<file path="src/rtl/cpu_pkg.sv">
// Shared definitions for the register-file sequencer and its ALU.
// Contents: data/address width defaults, instruction field positions,
// the opcode and FSM state enumerations, and a state-decode helper.
package cpu_pkg;

  localparam int DATA_W_DEF = 4;
  localparam int ADDR_W_DEF = 2;
  localparam int INSTR_W    = 10;

  // Instruction field positions
  localparam int OP_MSB  = 9;
  localparam int OP_LSB  = 8;
  localparam int RD_MSB  = 7;
  localparam int RD_LSB  = 6;
  localparam int RS1_MSB = 5;
  localparam int RS1_LSB = 4;
  localparam int RS2_MSB = 3;
  localparam int RS2_LSB = 2;
  // LDI immediate overlays the rs1/rs2 fields
  localparam int IMM_MSB = 5;
  localparam int IMM_LSB = 2;

  typedef enum logic [1:0] {
    OP_ADD = 2'b00,
    OP_SUB = 2'b01,
    OP_AND = 2'b10,
    OP_LDI = 2'b11
  } op_e;

  typedef enum logic [1:0] {
    ST_IDLE = 2'b00,
    ST_READ = 2'b01,
    ST_EXEC = 2'b10,
    ST_WB   = 2'b11
  } state_e;

  // A new instruction may be taken in IDLE, or in WB for back-to-back issue.
  function automatic logic state_accepts(input state_e s);
    return (s == ST_IDLE) || (s == ST_WB);
  endfunction

endpackage

</file>
<file path="src/rtl/cpu_alu.sv">
// Combinational ALU for the sequencer.
// Ports:
//   op_i     : opcode (ADD/SUB/AND/LDI)
//   a_i, b_i : operands
//   imm_i    : LDI immediate
//   result_o : result, modulo 2^DATA_W
//   carry_o  : ADD carry-out / SUB borrow; 0 for AND and LDI
//   zero_o   : result is zero
module cpu_alu
  import cpu_pkg::*;
#(
  parameter int DATA_W = DATA_W_DEF
) (
  input  logic [1:0]        op_i,
  input  logic [DATA_W-1:0] a_i,
  input  logic [DATA_W-1:0] b_i,
  input  logic [DATA_W-1:0] imm_i,
  output logic [DATA_W-1:0] result_o,
  output logic              carry_o,
  output logic              zero_o
);

  logic [DATA_W:0] ext_s;

  // One extra bit holds the ADD carry; for SUB it is the borrow (a < b).
  always_comb begin
    ext_s = '0;
    case (op_e'(op_i))
      OP_ADD:  ext_s = {1'b0, a_i} + {1'b0, b_i};
      OP_SUB:  ext_s = {1'b0, a_i} - {1'b0, b_i};
      OP_AND:  ext_s = {1'b0, a_i & b_i};
      OP_LDI:  ext_s = {1'b0, imm_i};
      default: ext_s = '0;
    endcase
  end

  assign result_o = ext_s[DATA_W-1:0];
  assign carry_o  = ext_s[DATA_W];
  assign zero_o   = (ext_s[DATA_W-1:0] == '0);

endmodule

</file>
<file path="src/rtl/regfile_sequencer.sv">
// Multi-cycle initiator for a 4 x 4-bit register file: takes one
// instruction per valid/ready handshake and steps READ -> EXEC -> WB.
// Ports:
//   clk, rst              : clock, asynchronous active-high reset
//   instr_valid/ready     : instruction handshake (ready is state-decoded)
//   instr [9:0]           : {op, rd, rs1, rs2, reserved}
//   rs1, rs2              : register file read selects
//   ru1, ru2              : register file read data (combinational)
//   rd, RuWr, RuWrData    : register file write select/enable/data
//   busy, done            : in READ/EXEC; one-cycle pulse in WB
//   flag_z, flag_c        : zero and carry/borrow of the last result
module regfile_sequencer
  import cpu_pkg::*;
#(
  parameter int DATA_W = DATA_W_DEF,
  parameter int ADDR_W = ADDR_W_DEF
) (
  input  logic              clk,
  input  logic              rst,
  input  logic              instr_valid,
  output logic              instr_ready,
  input  logic [9:0]        instr,
  output logic [ADDR_W-1:0] rs1,
  output logic [ADDR_W-1:0] rs2,
  output logic [ADDR_W-1:0] rd,
  output logic              RuWr,
  output logic [DATA_W-1:0] RuWrData,
  input  logic [DATA_W-1:0] ru1,
  input  logic [DATA_W-1:0] ru2,
  output logic              busy,
  output logic              done,
  output logic              flag_z,
  output logic              flag_c
);

  state_e               state_q, state_d;
  logic [INSTR_W-1:0]   ir_q;
  logic [DATA_W-1:0]    a_q, b_q, r_q;
  logic                 flag_z_q, flag_c_q;
  logic [DATA_W-1:0]    alu_res_s;
  logic                 alu_carry_s, alu_zero_s;
  logic                 accept_s;
  logic                 unused_ir_s;

  // Reserved instruction bits are carried in IR but never decoded.
  assign unused_ir_s = ^ir_q[1:0];

  assign accept_s = instr_valid && state_accepts(state_q);

  // State register
  always_ff @(posedge clk or posedge rst) begin
    if (rst) begin
      state_q <= ST_IDLE;
    end else begin
      state_q <= state_d;
    end
  end

  // Next-state logic
  always_comb begin
    state_d = state_q;
    case (state_q)
      ST_IDLE: begin
        if (instr_valid) state_d = ST_READ;
        else             state_d = ST_IDLE;
      end
      ST_READ: state_d = ST_EXEC;
      ST_EXEC: state_d = ST_WB;
      ST_WB: begin
        if (instr_valid) state_d = ST_READ;
        else             state_d = ST_IDLE;
      end
      default: state_d = ST_IDLE;
    endcase
  end

  // Control outputs decoded from the state register only, so reset
  // clears RuWr/done/busy immediately and instr_valid never reaches them.
  always_comb begin
    instr_ready = 1'b0;
    busy        = 1'b0;
    done        = 1'b0;
    RuWr        = 1'b0;
    case (state_q)
      ST_IDLE: instr_ready = 1'b1;
      ST_READ: busy = 1'b1;
      ST_EXEC: busy = 1'b1;
      ST_WB: begin
        instr_ready = 1'b1;
        done        = 1'b1;
        RuWr        = 1'b1;
      end
      default: instr_ready = 1'b0;
    endcase
  end

  // Datapath: IR on accept, operands at the end of READ, result and flags at the end of EXEC
  always_ff @(posedge clk or posedge rst) begin
    if (rst) begin
      ir_q     <= '0;
      a_q      <= '0;
      b_q      <= '0;
      r_q      <= '0;
      flag_z_q <= 1'b0;
      flag_c_q <= 1'b0;
    end else begin
      if (accept_s) begin
        ir_q <= instr;
      end
      if (state_q == ST_READ) begin
        a_q <= ru1;
        b_q <= ru2;
      end
      if (state_q == ST_EXEC) begin
        r_q      <= alu_res_s;
        flag_z_q <= alu_zero_s;
        flag_c_q <= alu_carry_s;
      end
    end
  end

  cpu_alu #(
    .DATA_W (DATA_W)
  ) u_alu (
    .op_i     (ir_q[OP_MSB:OP_LSB]),
    .a_i      (a_q),
    .b_i      (b_q),
    .imm_i    (ir_q[IMM_MSB:IMM_LSB]),
    .result_o (alu_res_s),
    .carry_o  (alu_carry_s),
    .zero_o   (alu_zero_s)
  );

  assign rs1      = ir_q[RS1_MSB:RS1_LSB];
  assign rs2      = ir_q[RS2_MSB:RS2_LSB];
  assign rd       = ir_q[RD_MSB:RD_LSB];
  assign RuWrData = r_q;
  assign flag_z   = flag_z_q;
  assign flag_c   = flag_c_q;

endmodule

</file>
<file path="config.mk">
export PLATFORM = asap7
export DESIGN_NAME = regfile_sequencer
export DESIGN_NICKNAME = d
export VERILOG_FILES = /design/src/rtl/cpu_pkg.sv /design/src/rtl/cpu_alu.sv /design/src/rtl/regfile_sequencer.sv
export SDC_FILE = /design/constraint.sdc
export NUM_CORES = 1
export LEC_CHECK = 0
export BUFFER_PORTS_ARGS = -buffer_cell BUFx2_ASAP7_75t_R
export CAP_MARGIN = 0
export CORE_UTILIZATION = 49
export CORNER = BC
export DETAILED_ROUTE_END_ITERATION = 10
export GPL_TIMING_DRIVEN = 0
export PLACE_DENSITY = 0.77
export REMOVE_ABC_BUFFERS = 1
export SLEW_MARGIN = 20
export SYNTH_ARGS = -nofsm -noshare
export SYNTH_HDL_FRONTEND = slang
export SYNTH_HIERARCHICAL = 1
export SYNTH_MINIMUM_KEEP_SIZE = 0
export SYNTH_SLANG_ARGS = --single-unit
</file>
<file path="constraint.sdc">
# times in ps, capacitances in fF
create_clock -name clk -period 260 [get_ports clk]
set_input_delay 52 -clock clk [delete_from_list [all_inputs] [get_ports clk]]
set_output_delay 52 -clock clk [all_outputs]
set_load 0.5 [all_outputs]
</file>
==> impl_table.tex, run 1 <==
\begin{tabular}{lr}
\hline
Metric & Value \\
\hline
\multicolumn{2}{l}{\textbf{STA}} \\
\quad Max\_slew headroom & 54.69\% \\
\quad Max Transition Viols Final & 0 \\
\quad Share of the clock period used by the worst path & 110.2\% \\
\quad Tmin final & 286.5 ps \\
\quad Final-report setup violation count & 3 \\
\quad Maximum achievable frequency & 3.490 GHz \\
\quad Final hold violation count & 0 \\
\quad Final clock skew & 3.771 ps \\
\quad Pin slew with the least headroom to its limit & 145.0 ps \\
\quad Setup repair after global routing missed its margin & true \\
\quad Least setup slack across all paths after layout & -26.52 ps \\
\multicolumn{2}{l}{\textbf{Detailed routing}} \\
\quad Uppermost layer routed & M5 \\
\quad Number of DRC markers after the initial detailed-route iteration & 39 \\
\quad Total iterations of the first detailed-routing run & 3 \\
\quad Drt wl/cell & 1.420 um \\
\quad Total detailed-routing wirelength & 362 um \\
\quad Antenna Violating Nets Remaining & 0 \\
\quad Number of remaining DRC errors & 0 \\
\quad M4 Routed Length & 25 um \\
\quad DRT M2 WL & 124 um \\
\quad Length of routed M3 wiring & 186 um \\
\quad Vias per cell & 5.565 \\
\quad Detailed-route via count & 1419 \\
\multicolumn{2}{l}{\textbf{Pwr}} \\
\quad Switching share of total power & 40.48\% \\
\quad Power density relative to cell area & 43080 nW/um2 \\
\quad Leakage power & 0.01199 uW \\
\quad Internal portion of total power & 645.6 uW \\
\quad Clock Power Share & 5.1\% \\
\quad Net switching power of the design & 439.2 uW \\
\quad Combinational fraction of design power & 67.3\% \\
\quad IR Drop Worst-Case VDD & 11.29 mV \\
\quad Relative contribution of sequential cells to total power & 27.5\% \\
\multicolumn{2}{l}{\textbf{Yosys}} \\
\quad Basic-gate share of the synthesized area counting and, or, nand and nor cells & 14.71\% \\
\quad Synthesized-area fraction occupied by ao, oa, aoi and oai cells & 19.73\% \\
\quad Syn\_area\_per\_cell & 0.1330 um2 \\
\quad Count of mapped cells out of synthesis & 155 \\
\quad Xor/xnor cell area share of the yosys netlist & 4.031\% \\
\quad Post-Syn Area & 20.62 um2 \\
\quad Sequential share of the synthesized area & 44.13\% \\
\quad Flip-flop and latch count after synthesis & 24 \\
\quad Number of warnings issued by yosys & 33 \\
\quad Adder-cell area share of the yosys netlist & 3.607\% \\
\quad Combinational family with the most area after synthesis & compound AO/OA/AOI/OAI gates \\
\quad Netlist cell types & 23 \\
\multicolumn{2}{l}{\textbf{Global route}} \\
\quad Total grt overflow & 0 \\
\quad Wire length of the first global-routing pass & 612 um \\
\quad Global-route usage over all layers & 6.809\% \\
\quad Vias in the first global route & 1442 \\
\quad Pin count of the biggest net entering global routing & 25 \\
\multicolumn{2}{l}{\textbf{Die}} \\
\quad Die Area & 72.01 um2 \\
\quad Die X & 8.486 um \\
\quad Number of rows in the core area & 23 \\
\quad I/O pins & 37 \\
\quad Initial standard-cell utilization of the core & 51.66\% \\
\quad Area of the core & 39.91 um2 \\
\quad Vertical extent of the die & 8.486 um \\
\multicolumn{2}{l}{\textbf{Placed design}} \\
\quad Final HPWL DP & 280.4 um \\
\quad Final Wtd Congestion & 0.4913 \\
\quad Buffers added on ports & 34 \\
\quad DP Area & 24.35 um2 \\
\multicolumn{2}{l}{\textbf{Finish}} \\
\quad Total area of multi-input combinational cells & 8.675 um2 \\
\quad Util after Layout & 63.10\% \\
\quad Number of fill cells in the layout & 236 \\
\quad Post-synthesis to final-layout area growth & 22.14\% \\
\quad Post-layout net count & 235 \\
\quad Sequential cell area in the final layout & 9.098 um2 \\
\quad Post-route standard cell area excluding fillers & 25.18 um2 \\
\quad Proportion of layout cells with a drive suffix above 1 & 39.23\% \\
\quad Count of antenna diodes in the layout & 0 \\
\multicolumn{2}{l}{\textbf{CTS}} \\
\quad Clock buffer count from CTS & 3 \\
\quad Clock tree from TritonCTS & done \\
\quad Count of clock tree sinks & 24 \\
\quad Clock slew at the register clock pins of the worst setup and hold paths & 27 ps \\
\quad Cell at the root of the clock tree & BUFx2\_ASAP7\_75t\_R \\
\quad Insertion delay to the later sink of the worst-skew pair & 37 ps \\
\quad Largest buffer count on any clock path & 2 \\
\quad H-tree levels & 1 \\
\quad Hold-fix buffers, CTS & 0 \\
\multicolumn{2}{l}{\textbf{Run status}} \\
\quad Violated checks & negative setup slack \\
\quad Result of the run & finished with violations \\
\multicolumn{2}{l}{\textbf{Setup path}} \\
\quad Length in cells of the worst reg-to-reg path & 13 \\
\quad Maximum fanout encountered on the critical timing path & 4 \\
\quad Type of element capturing the critical path & flop \\
\quad Critical path required time & 285 ps \\
\quad Arrival @ worst endpoint & 312 ps \\
\quad Type of origin of the critical path & flop \\
\quad Category of the critical setup timing path & flop to flop \\
\multicolumn{2}{l}{\textbf{Flow run}} \\
\quad Number of maximum-capacitance constraint violations & 0 \\
\multicolumn{2}{l}{\textbf{Min path}} \\
\quad Number of instances on the worst hold path & 2 \\
\quad Worst Hold Class & primary input to flop \\
\hline
\end{tabular}
[flip-flops by register name, summed over array words and instances, names as in the netlist]
| register | flops |
|---|---|
| flag_c | 1 |
| b_q | 4 |
| ir_q | 8 |
| state_q | 2 |
| flag_z | 1 |
| a_q | 4 |
| RuWrData | 4 |
[area by class of cell]
cell class              instances  area share [%]
flip-flops and latches         24           36.13
multi-input cells              81           34.45
repair buffers                 40           11.93
inverters                      37           7.122
well taps                      46           5.327
tie cells                      24           4.169
clock buffers                   3          0.8686
[Yosys cell counts, drive strengths merged]
library cell	number	area (um2)
AND4	1	0.1166
OA21	23	2.347
AOI21	1	0.1166
AND5	1	0.2916
FA	3	0.6124
NAND2	4	0.3499
XNOR2	5	0.8311
AO21	12	1.050
AND2	3	0.2624
MAJ	1	0.1312
NOR2	3	0.2624
OAI22	3	0.4374
AND3	5	0.4374
DFFASRHQN	24	9.098
BUF	12	1.094
INV	37	1.706
OR3	15	1.312
OAI21	1	0.1166
TIEHI	1	0.04374
[power by group through the flow]
stage | Combinational [uW] | Sequential, uW | Clock, uW
2_1_floorplan | 582 | 297 | 0
3_3_place_gp | 682 | 302 | 0
3_5_place_dp | 692 | 302 | 0
4_1_cts | 709 | 300 | 56.1
5_1_grt | 765 | 304 | 59.6
6_report | 730 | 299 | 55.5
[routing by layer]
metal	vias to the layer above	track usage, %
M1	558	-
M2	760	13.25
M3	77	14.96
M4	24	1.668
M5	0	3.313
M6	0	0
M7	-	0
[placed cells by master, fill, tap and decap left out]
master	n
XNOR2x2_ASAP7_75t_R	3
XNOR2x1_ASAP7_75t_R	2
INVx6_ASAP7_75t_R	1
INVx1_ASAP7_75t_R	30
NOR2x1_ASAP7_75t_R	3
FAx1_ASAP7_75t_R	3
MAJx2_ASAP7_75t_R	1
AND3x1_ASAP7_75t_R	5
OAI21x1_ASAP7_75t_R	1
DFFASRHQNx1_ASAP7_75t_R	24
OR3x1_ASAP7_75t_R	15
OAI22x1_ASAP7_75t_R	3
AND2x2_ASAP7_75t_R	3
BUFx2_ASAP7_75t_R	37
AOI21x1_ASAP7_75t_R	1
NAND2x1_ASAP7_75t_R	4
TIEHIx1_ASAP7_75t_R	24
OA21x2_ASAP7_75t_R	23
INVx3_ASAP7_75t_R	1
AO21x1_ASAP7_75t_R	12
INVx2_ASAP7_75t_R	5
BUFx3_ASAP7_75t_R	6
AND5x2_ASAP7_75t_R	1
AND4x2_ASAP7_75t_R	1
[kinds of logic (layout without fill, tap and decap cells)]
family | count (synthesis) | in the layout
buf+inv | 49 | 80
compound gates | 40 | 40
simple gates | 32 | 32
flops | 24 | 24
xor+xnor | 5 | 5
fa+ha+maj | 4 | 4
other cells | 1 | 24
[critical path: stages (launching register included)]
cell and delay, ps:
DFFASRHQNx1_ASAP7_75t_R 48, INVx3_ASAP7_75t_R 11, INVx6_ASAP7_75t_R 7, AO21x1_ASAP7_75t_R 14, XNOR2x2_ASAP7_75t_R 27, FAx1_ASAP7_75t_R 17, INVx1_ASAP7_75t_R 12, FAx1_ASAP7_75t_R 17
INVx1_ASAP7_75t_R 13, FAx1_ASAP7_75t_R 40, OAI22x1_ASAP7_75t_R 16, AND5x2_ASAP7_75t_R 25, OR3x1_ASAP7_75t_R 11, OA21x2_ASAP7_75t_R 15
[worst paths after layout]
path | to | slack [ps] | from
max | flag_z | -27 | ir_q[9]
min | ir_q[4] | 28 | instr[4]
max reg2reg | flag_z | -27 | ir_q[9]
min reg2reg | RuWrData[0] | 50 | RuWrData[0]
max in group asynchronous | ir_q[3] | 188 | rst
min in group asynchronous | RuWrData[2] | 47 | rst
[stage by stage]
step	std cells	setup slack [ps]	hold slack, ps	power [uW]	setup TNS, ps
global route	255	-36.23	26.51	1129	-73.24
floorplan	166	-44.63	48.11	878.4	-87.71
detailed placement	246	-59.82	49.15	994.2	-132.4
CTS	252	-29.85	27.90	1065	-39.20
global placement	246	-55.56	49.07	983.2	-118.8
finish	255	-26.52	28.00	1085	-46.40
[repair_timing]
item	CTS	global route
pin swaps	11	3
setup buffers	3	3
gates resized for setup	5	1
gates cloned	0	0
setup endpoints to repair	4	4
Power figures use the tool's default switching activity.
==> run 2, diff against run 1 <==
- TNS_END_PERCENT: unset -> 10
==> run 2 against run 1 <==
Effect of this change:
- the flow still finishes with violations (negative setup slack)
- flip-flop and latch count unchanged
- worst setup slack improved by 0.47 ps
- largest power group unchanged
- maximum frequency increased by 0.16%
- die area unchanged
- largest cell class unchanged
- combinational power increased by 0.5%
==> impl_table.tex, run 2 (synthesis gave the netlist of run 1 again) <==
\begin{tabular}{lr}
\hline
Metric & Value \\
\hline
\multicolumn{2}{l}{\textbf{Run status}} \\
\quad Result of the run & finished with violations (unchanged) \\
\quad Violated checks & negative setup slack (unchanged) \\
\multicolumn{2}{l}{\textbf{Die}} \\
\quad Vertical extent of the die & 8.486 um (unchanged) \\
\quad Area of the core & 39.91 um2 (unchanged) \\
\quad Initial standard-cell utilization of the core & 51.66\% (unchanged) \\
\quad Number of rows in the core area & 23 (unchanged) \\
\quad Die X & 8.486 um (unchanged) \\
\quad Die Area & 72.01 um2 (unchanged) \\
\quad I/O pins & 37 (unchanged) \\
\multicolumn{2}{l}{\textbf{Setup path}} \\
\quad Maximum fanout encountered on the critical timing path & 4 (unchanged) \\
\quad Setup slack, reg-to-reg & -26 ps (was -27 ps) \\
\quad Endpoint of the worst-slack reg-to-reg timing path & flag\_z (unchanged) \\
\quad Length in cells of the worst reg-to-reg path & 13 (unchanged) \\
\quad Series of cell instances along the critical path & INVx3, INVx6, AO21x1, XNOR2x2, FAx1, INVx1, FAx1, INVx1, FAx1, OAI22x1, AND5x2, OR3x1, OA21x2 (unchanged) \\
\quad Delay of the slowest critical-path stage & 48 ps (about the same) \\
\quad Standard cell with the maximum stage delay on the critical path & DFFASRHQNx1\_ASAP7\_75t\_R (unchanged) \\
\quad Arrival @ worst endpoint & 311 ps (was 312 ps) \\
\quad Critical path required time & 285 ps (about the same) \\
\quad Category of the critical setup timing path & flop to flop (unchanged) \\
\quad Cell repeated most along the worst path & FAx1\_ASAP7\_75t\_R (unchanged) \\
\quad Launch point of the critical path & ir\_q[9] (unchanged) \\
\quad Type of element capturing the critical path & flop (unchanged) \\
\quad RR Startpoint & ir\_q[9] (unchanged) \\
\quad Type of origin of the critical path & flop (unchanged) \\
\multicolumn{2}{l}{\textbf{Global route}} \\
\quad Total grt overflow & 0 (unchanged) \\
\quad Pin count of the biggest net entering global routing & 25 (unchanged) \\
\quad Global-route usage over all layers & 6.778\% (was 6.809\%) \\
\quad Wire length of the first global-routing pass & 609 um (was 612 um) \\
\quad Vias in the first global route & 1436 (was 1442) \\
\multicolumn{2}{l}{\textbf{Detailed routing}} \\
\quad Number of DRC markers after the initial detailed-route iteration & 45 (was 39) \\
\quad Number of remaining DRC errors & 0 (unchanged) \\
\quad Vias per cell & 5.555 (was 5.565) \\
\quad Drt wl/cell & 1.410 um (was 1.420 um) \\
\quad Total iterations of the first detailed-routing run & 3 (unchanged) \\
\quad Total detailed-routing wirelength & 361 um (was 362 um) \\
\quad Detailed-route via count & 1422 (was 1419) \\
\quad Antenna Violating Nets Remaining & 0 (unchanged) \\
\multicolumn{2}{l}{\textbf{Finish}} \\
\quad Proportion of layout cells with a drive suffix above 1 & 39.52\% (was 39.23\%) \\
\quad Number of fill cells in the layout & 235 (was 236) \\
\quad Register bank with the most flops & ir\_q (unchanged) \\
\quad Most frequent cells in the layout & 37 x BUFx2\_ASAP7\_75t\_R, 30 x INVx1\_ASAP7\_75t\_R, 24 x DFFASRHQNx1\_ASAP7\_75t\_R, 24 x TIEHIx1\_ASAP7\_75t\_R, 23 x OA21x2\_ASAP7\_75t\_R (unchanged) \\
\quad Post-synthesis to final-layout area growth & 22.56\% (was 22.14\%) \\
\quad Post-layout net count & 236 (was 235) \\
\quad Total area of multi-input combinational cells & 8.675 um2 (unchanged) \\
\quad Most common cell after layout, fill and taps aside & BUFx2\_ASAP7\_75t\_R (unchanged) \\
\quad Sequential cell area in the final layout & 9.098 um2 (unchanged) \\
\quad Util after Layout & 63.32\% (was 63.10\%) \\
\quad Count of antenna diodes in the layout & 0 (unchanged) \\
\quad Max reg flops & 8 (unchanged) \\
\multicolumn{2}{l}{\textbf{Placed design}} \\
\quad Final HPWL DP & 280.4 um (unchanged) \\
\quad Final Wtd Congestion & 0.4913 (unchanged) \\
\quad Buffers added on ports & 34 (unchanged) \\
\multicolumn{2}{l}{\textbf{STA}} \\
\quad Max Transition Viols Final & 0 (unchanged) \\
\quad Sum Neg Setup Slack & -48.18 ps (was -46.40 ps) \\
\quad Least setup slack across all paths after layout & -26.05 ps (was -26.52 ps) \\
\quad Setup repair after global routing missed its margin & true (unchanged) \\
\quad Final clock skew & 3.854 ps (was 3.771 ps) \\
\quad Max\_slew headroom & 54.60\% (was 54.69\%) \\
\quad Maximum achievable frequency & 3.496 GHz (was 3.490 GHz) \\
\quad Final-report setup violation count & 3 (unchanged) \\
\quad Tmin final & 286.0 ps (was 286.5 ps) \\
\quad Final-layout worst hold slack & 28.05 ps (was 28.00 ps) \\
\quad Pin slew with the least headroom to its limit & 145.3 ps (was 145.0 ps) \\
\quad Share of the clock period used by the worst path & 110.0\% (was 110.2\%) \\
\quad Final hold violation count & 0 (unchanged) \\
\multicolumn{2}{l}{\textbf{CTS}} \\
\quad Clock tree from TritonCTS & done (unchanged) \\
\quad Clock buffer count from CTS & 3 (unchanged) \\
\quad Clock slew at the register clock pins of the worst setup and hold paths & 27 ps (about the same) \\
\quad H-tree levels & 1 (unchanged) \\
\quad Insertion delay to the later sink of the worst-skew pair & 37 ps (about the same) \\
\quad Count of clock tree sinks & 24 (unchanged) \\
\quad Cell at the root of the clock tree & BUFx2\_ASAP7\_75t\_R (unchanged) \\
\quad Hold-fix buffers, CTS & 0 (unchanged) \\
\quad Largest buffer count on any clock path & 2 (unchanged) \\
\multicolumn{2}{l}{\textbf{Pwr}} \\
\quad IR Drop Worst-Case VDD & 11.29 mV (about the same) \\
\quad Power density relative to cell area & 43070 nW/um2 (was 43080 nW/um2) \\
\quad Leakage power & 0.01207 uW (was 0.01199 uW) \\
\multicolumn{2}{l}{\textbf{Min path}} \\
\quad Worst Hold Class & primary input to flop (unchanged) \\
\quad Terminating pin of the worst hold path & ir\_q[4] (unchanged) \\
\quad Number of instances on the worst hold path & 2 (unchanged) \\
\quad Critical hold path startpoint & instr[4] (unchanged) \\
\multicolumn{2}{l}{\textbf{Flow run}} \\
\quad Number of maximum-capacitance constraint violations & 0 (unchanged) \\
\hline
\end{tabular}
## run 2: cell types whose count changed in the layout (fill, tap and decap cells not counted), sizes merged
cell	delta
BUF	+1
## run 2: what timing repair did
action | CTS | global route
pin swaps | 11 | 3
setup buffers | 2 | 5
resized for setup | 5 | 1
setup endpoints to repair | 4 | 4
endpoints found under the hold margin | 0 | 0
## run 2: stage by stage
step / std cells / instance area (um2) / power, uW / worst slack, ps
floorplan: 166 / 20.53 / 878.4 / -44.63
global placement: 246 / 24.35 / 983.2 / -55.56
detailed placement: 246 / 24.35 / 994.2 / -59.82
CTS: 251 / 24.82 / 1061 / -29.85
global route: 256 / 25.27 / 1133 / -36.79
finish: 256 / 25.27 / 1088 / -26.05
## run 2: critical path, delay by kind of cell, from the launching register on
family                   cells  cell delay (ps)
XOR/XNOR                     1               27
AO/OA/AOI/OAI                3               45
buffers and inverters        4               43
adder cells (fa/ha/maj)      3               74
flip-flops                   1               48
AND/OR/NAND/NOR              2               37
## run 2: layout make-up
cell class / instances / share of cell area (%)
Sequential cell: 24 / 36.01
Multi-Input combinational cell: 81 / 34.33
Timing Repair Buffer: 41 / 12.23
Inverter: 37 / 7.098
Tap cell: 46 / 5.309
Tie cell: 24 / 4.155
Clock buffer: 3 / 0.8656
## run 2: layer usage
metal / wire (um) / track usage, %
M4: 25 / 1.668
M3: 184 / 14.83
M2: 125 / 13.25
M6: 0 / 0
M5: 26 / 3.313
M7: 0 / 0
## run 2: report_power, final
part / leakage (uW) / total [uW] / internal, uW / switching [uW]
Sequential: 0.00293 / 299 / 254 / 44.5
Clock: 0.000130 / 55.6 / 15.9 / 39.7
Combinational: 0.00900 / 734 / 379 / 355
Total: 0.0121 / 1090 / 649 / 439
## run 2: worst max-delay path by stage
stage	endpoint	slack (ps)
floorplan	flag_z	-45
global placement	flag_z	-56
detailed placement	flag_z	-60
CTS	flag_z	-30
global route	flag_z	-37
finish	flag_z	-26
==> run 3, diff against run 2 <==
- CORE_UTILIZATION: 49 -> 30
- PLACE_DENSITY: 0.77 -> unset
==> run 3 against run 2 <==
Effect of this change:
- the flow still finishes with violations (negative setup slack)
- final cell count is 5.1% higher
- die area is 47% higher
- wire length grew 2.5%
- total power fell by 0.47%
==> impl_table.tex, run 3 (synthesis gave the netlist of run 1 again) <==
\begin{tabular}{lr}
\hline
Metric & Value \\
\hline
\multicolumn{2}{l}{\textbf{Run status}} \\
\quad Violated checks & negative setup slack (unchanged) \\
\quad Result of the run & finished with violations (unchanged) \\
\multicolumn{2}{l}{\textbf{STA}} \\
\quad Pin slew with the least headroom to its limit & 145.3 ps (about the same) \\
\quad Max Transition Viols Final & 0 (unchanged) \\
\quad Setup repair after global routing missed its margin & true (unchanged) \\
\quad Final hold violation count & 0 (unchanged) \\
\quad Share of the clock period used by the worst path & 109.2\% (was 110.0\%) \\
\quad Maximum achievable frequency & 3.523 GHz (was 3.496 GHz) \\
\quad Final clock skew & 3.180 ps (was 3.854 ps) \\
\quad Least setup slack across all paths after layout & -23.82 ps (was -26.05 ps) \\
\quad Final-report setup violation count & 3 (unchanged) \\
\quad Tmin final & 283.8 ps (was 286.0 ps) \\
\quad Max\_slew headroom & 54.60\% (about the same) \\
\multicolumn{2}{l}{\textbf{Detailed routing}} \\
\quad Vias per cell & 5.320 (was 5.555) \\
\quad Antenna Violating Nets Remaining & 0 (unchanged) \\
\quad Number of DRC markers after the initial detailed-route iteration & 37 (was 45) \\
\quad Number of remaining DRC errors & 0 (unchanged) \\
\quad Drt wl/cell & 1.375 um (was 1.410 um) \\
\quad Detailed-route via count & 1431 (was 1422) \\
\quad Total detailed-routing wirelength & 370 um (was 361 um) \\
\quad Total iterations of the first detailed-routing run & 2 (was 3) \\
\multicolumn{2}{l}{\textbf{Finish}} \\
\quad Post-layout net count & 235 (was 236) \\
\quad Register bank with the most flops & ir\_q (unchanged) \\
\quad Most common cell after layout, fill and taps aside & BUFx2\_ASAP7\_75t\_R (unchanged) \\
\quad Max reg flops & 8 (unchanged) \\
\quad Most frequent cells in the layout & 37 x BUFx2\_ASAP7\_75t\_R, 30 x INVx1\_ASAP7\_75t\_R, 24 x DFFASRHQNx1\_ASAP7\_75t\_R, 24 x TIEHIx1\_ASAP7\_75t\_R, 23 x OA21x2\_ASAP7\_75t\_R (unchanged) \\
\quad Number of fill cells in the layout & 399 (was 235) \\
\quad Post-synthesis to final-layout area growth & 24.12\% (was 22.56\%) \\
\quad Count of non-filler cells in the finished layout & 269 (was 256) \\
\quad Count of antenna diodes in the layout & 0 (unchanged) \\
\quad Proportion of layout cells with a drive suffix above 1 & 39.23\% (was 39.52\%) \\
\quad Post-route standard cell area excluding fillers & 25.59 um2 (was 25.27 um2) \\
\multicolumn{2}{l}{\textbf{CTS}} \\
\quad Insertion delay to the later sink of the worst-skew pair & 36 ps (was 37 ps) \\
\quad Hold-fix buffers, CTS & 0 (unchanged) \\
\quad Cell at the root of the clock tree & BUFx2\_ASAP7\_75t\_R (unchanged) \\
\quad H-tree levels & 1 (unchanged) \\
\quad Count of clock tree sinks & 24 (unchanged) \\
\quad Largest buffer count on any clock path & 2 (unchanged) \\
\quad Clock tree from TritonCTS & done (unchanged) \\
\quad Clock slew at the register clock pins of the worst setup and hold paths & 30 ps (was 27 ps) \\
\quad Clock buffer count from CTS & 3 (unchanged) \\
\multicolumn{2}{l}{\textbf{Setup path}} \\
\quad Delay of the slowest critical-path stage & 49 ps (was 48 ps) \\
\quad Combined buffer and inverter count along the critical path & 4 (unchanged) \\
\quad Critical path required time & 284 ps (was 285 ps) \\
\quad Series of cell instances along the critical path & INVx3, INVx6, AO21x1, XNOR2x2, FAx1, INVx1, FAx1, INVx1, FAx1, OAI22x1, AND5x2, OR3x1, OA21x2 (unchanged) \\
\quad Cell repeated most along the worst path & FAx1\_ASAP7\_75t\_R (unchanged) \\
\quad Category of the critical setup timing path & flop to flop (unchanged) \\
\quad Type of element capturing the critical path & flop (unchanged) \\
\quad Depth of the critical timing path with buffers and inverters included & 13 (unchanged) \\
\quad Maximum fanout encountered on the critical timing path & 2 (was 4) \\
\quad Arrival @ worst endpoint & 308 ps (was 311 ps) \\
\quad Kind of cell adding the most delay to the critical path & adder cells (unchanged) \\
\quad Standard cell with the maximum stage delay on the critical path & DFFASRHQNx1\_ASAP7\_75t\_R (unchanged) \\
\quad Type of origin of the critical path & flop (unchanged) \\
\quad Length in cells of the worst reg-to-reg path & 13 (unchanged) \\
\multicolumn{2}{l}{\textbf{Pwr}} \\
\quad IR Drop Worst-Case VDD & 6.910 mV (was 11.29 mV) \\
\quad Power density relative to cell area & 42330 nW/um2 (was 43070 nW/um2) \\
\quad Leakage power & 0.01198 uW (was 0.01207 uW) \\
\multicolumn{2}{l}{\textbf{Placed design}} \\
\quad Final HPWL DP & 283.4 um (was 280.4 um) \\
\quad Number of instances in the placed design & 260 (was 246) \\
\quad Buffers added on ports & 34 (unchanged) \\
\quad Final Wtd Congestion & 0.4924 (was 0.4913) \\
\quad DP Area & 24.76 um2 (was 24.35 um2) \\
\multicolumn{2}{l}{\textbf{Die}} \\
\quad Number of rows in the core area & 30 (was 23) \\
\quad Die Area & 105.9 um2 (was 72.01 um2) \\
\quad Area of the core & 66.92 um2 (was 39.91 um2) \\
\quad Vertical extent of the die & 10.29 um (was 8.486 um) \\
\quad I/O pins & 37 (unchanged) \\
\quad Die X & 10.29 um (was 8.486 um) \\
\quad Initial standard-cell utilization of the core & 30.81\% (was 51.66\%) \\
\multicolumn{2}{l}{\textbf{Global route}} \\
\quad Total grt overflow & 0 (unchanged) \\
\quad Vias in the first global route & 1418 (was 1436) \\
\quad Pin count of the biggest net entering global routing & 25 (unchanged) \\
\quad Global-route usage over all layers & 4.471\% (was 6.778\%) \\
\quad Wire length of the first global-routing pass & 629 um (was 609 um) \\
\multicolumn{2}{l}{\textbf{Flow run}} \\
\quad Number of maximum-capacitance constraint violations & 0 (unchanged) \\
\multicolumn{2}{l}{\textbf{Min path}} \\
\quad Number of instances on the worst hold path & 2 (unchanged) \\
\quad Worst Hold Class & primary input to flop (unchanged) \\
\hline
\end{tabular}
run 3: repair_timing:
action | in CTS | in global routing
pin swaps | 8 | 3
setup buffers | 6 | 0
setup endpoints to repair | 4 | 4
resized for setup | 6 | 0
run 3: per-layer routing:
metal | global-route usage, % | wire length (um) | vias up
M1 | - | - | 559
M6 | 0 | 0 | 0
M4 | 1.834 | 26 | 18
M7 | 0 | 0 | -
M3 | 8.792 | 175 | 58
M5 | 1.285 | 13 | 0
M2 | 9.897 | 154 | 796
run 3: power by group:
part | leakage, uW | total [uW] | internal [uW] | switching, uW
combinational | 0.00891 | 727 | 375 | 351
clock | 0.000130 | 57.0 | 15.9 | 41.1
sequential | 0.00293 | 300 | 254 | 45.2
total | 0.0120 | 1080 | 645 | 438
run 3: stage by stage:
stage	power (uW)	setup TNS, ps	setup WS, ps	utilization, %	hold WS [ps]
detailed placement	996.0	-134.1	-59.17	36.99	49.20
floorplan	878.4	-87.71	-44.63	-	48.11
CTS	1092	-44.12	-25.94	38.24	27.52
finish	1083	-42.03	-23.82	38.24	26.64
global placement	992.5	-126.2	-57.28	36.99	49.22
global route	1133	-67.69	-32.23	38.24	26.19
run 3: cell type report:
cell class                 count  area [um2]  share of cell area, %
tie                           24       1.050                  4.103
clock buffer                   3      0.2187                 0.8547
timing repair buffer          40       3.003                  11.74
tap                           60       1.750                  6.838
sequential                    24       9.098                  35.56
inverter                      37       1.793                  7.009
multi-input combinational     81       8.675                  33.90
run 3: path summary, 6_finish.rpt:
path | startpoint | to | slack, ps
max in group asynchronous | rst | a_q[2] | 189
max | ir_q[9] | flag_z | -24
min | instr[4] | ir_q[4] | 27
max reg2reg | ir_q[9] | flag_z | -24
min reg2reg | RuWrData[2] | RuWrData[2] | 50
min in group asynchronous | rst | ir_q[5] | 48
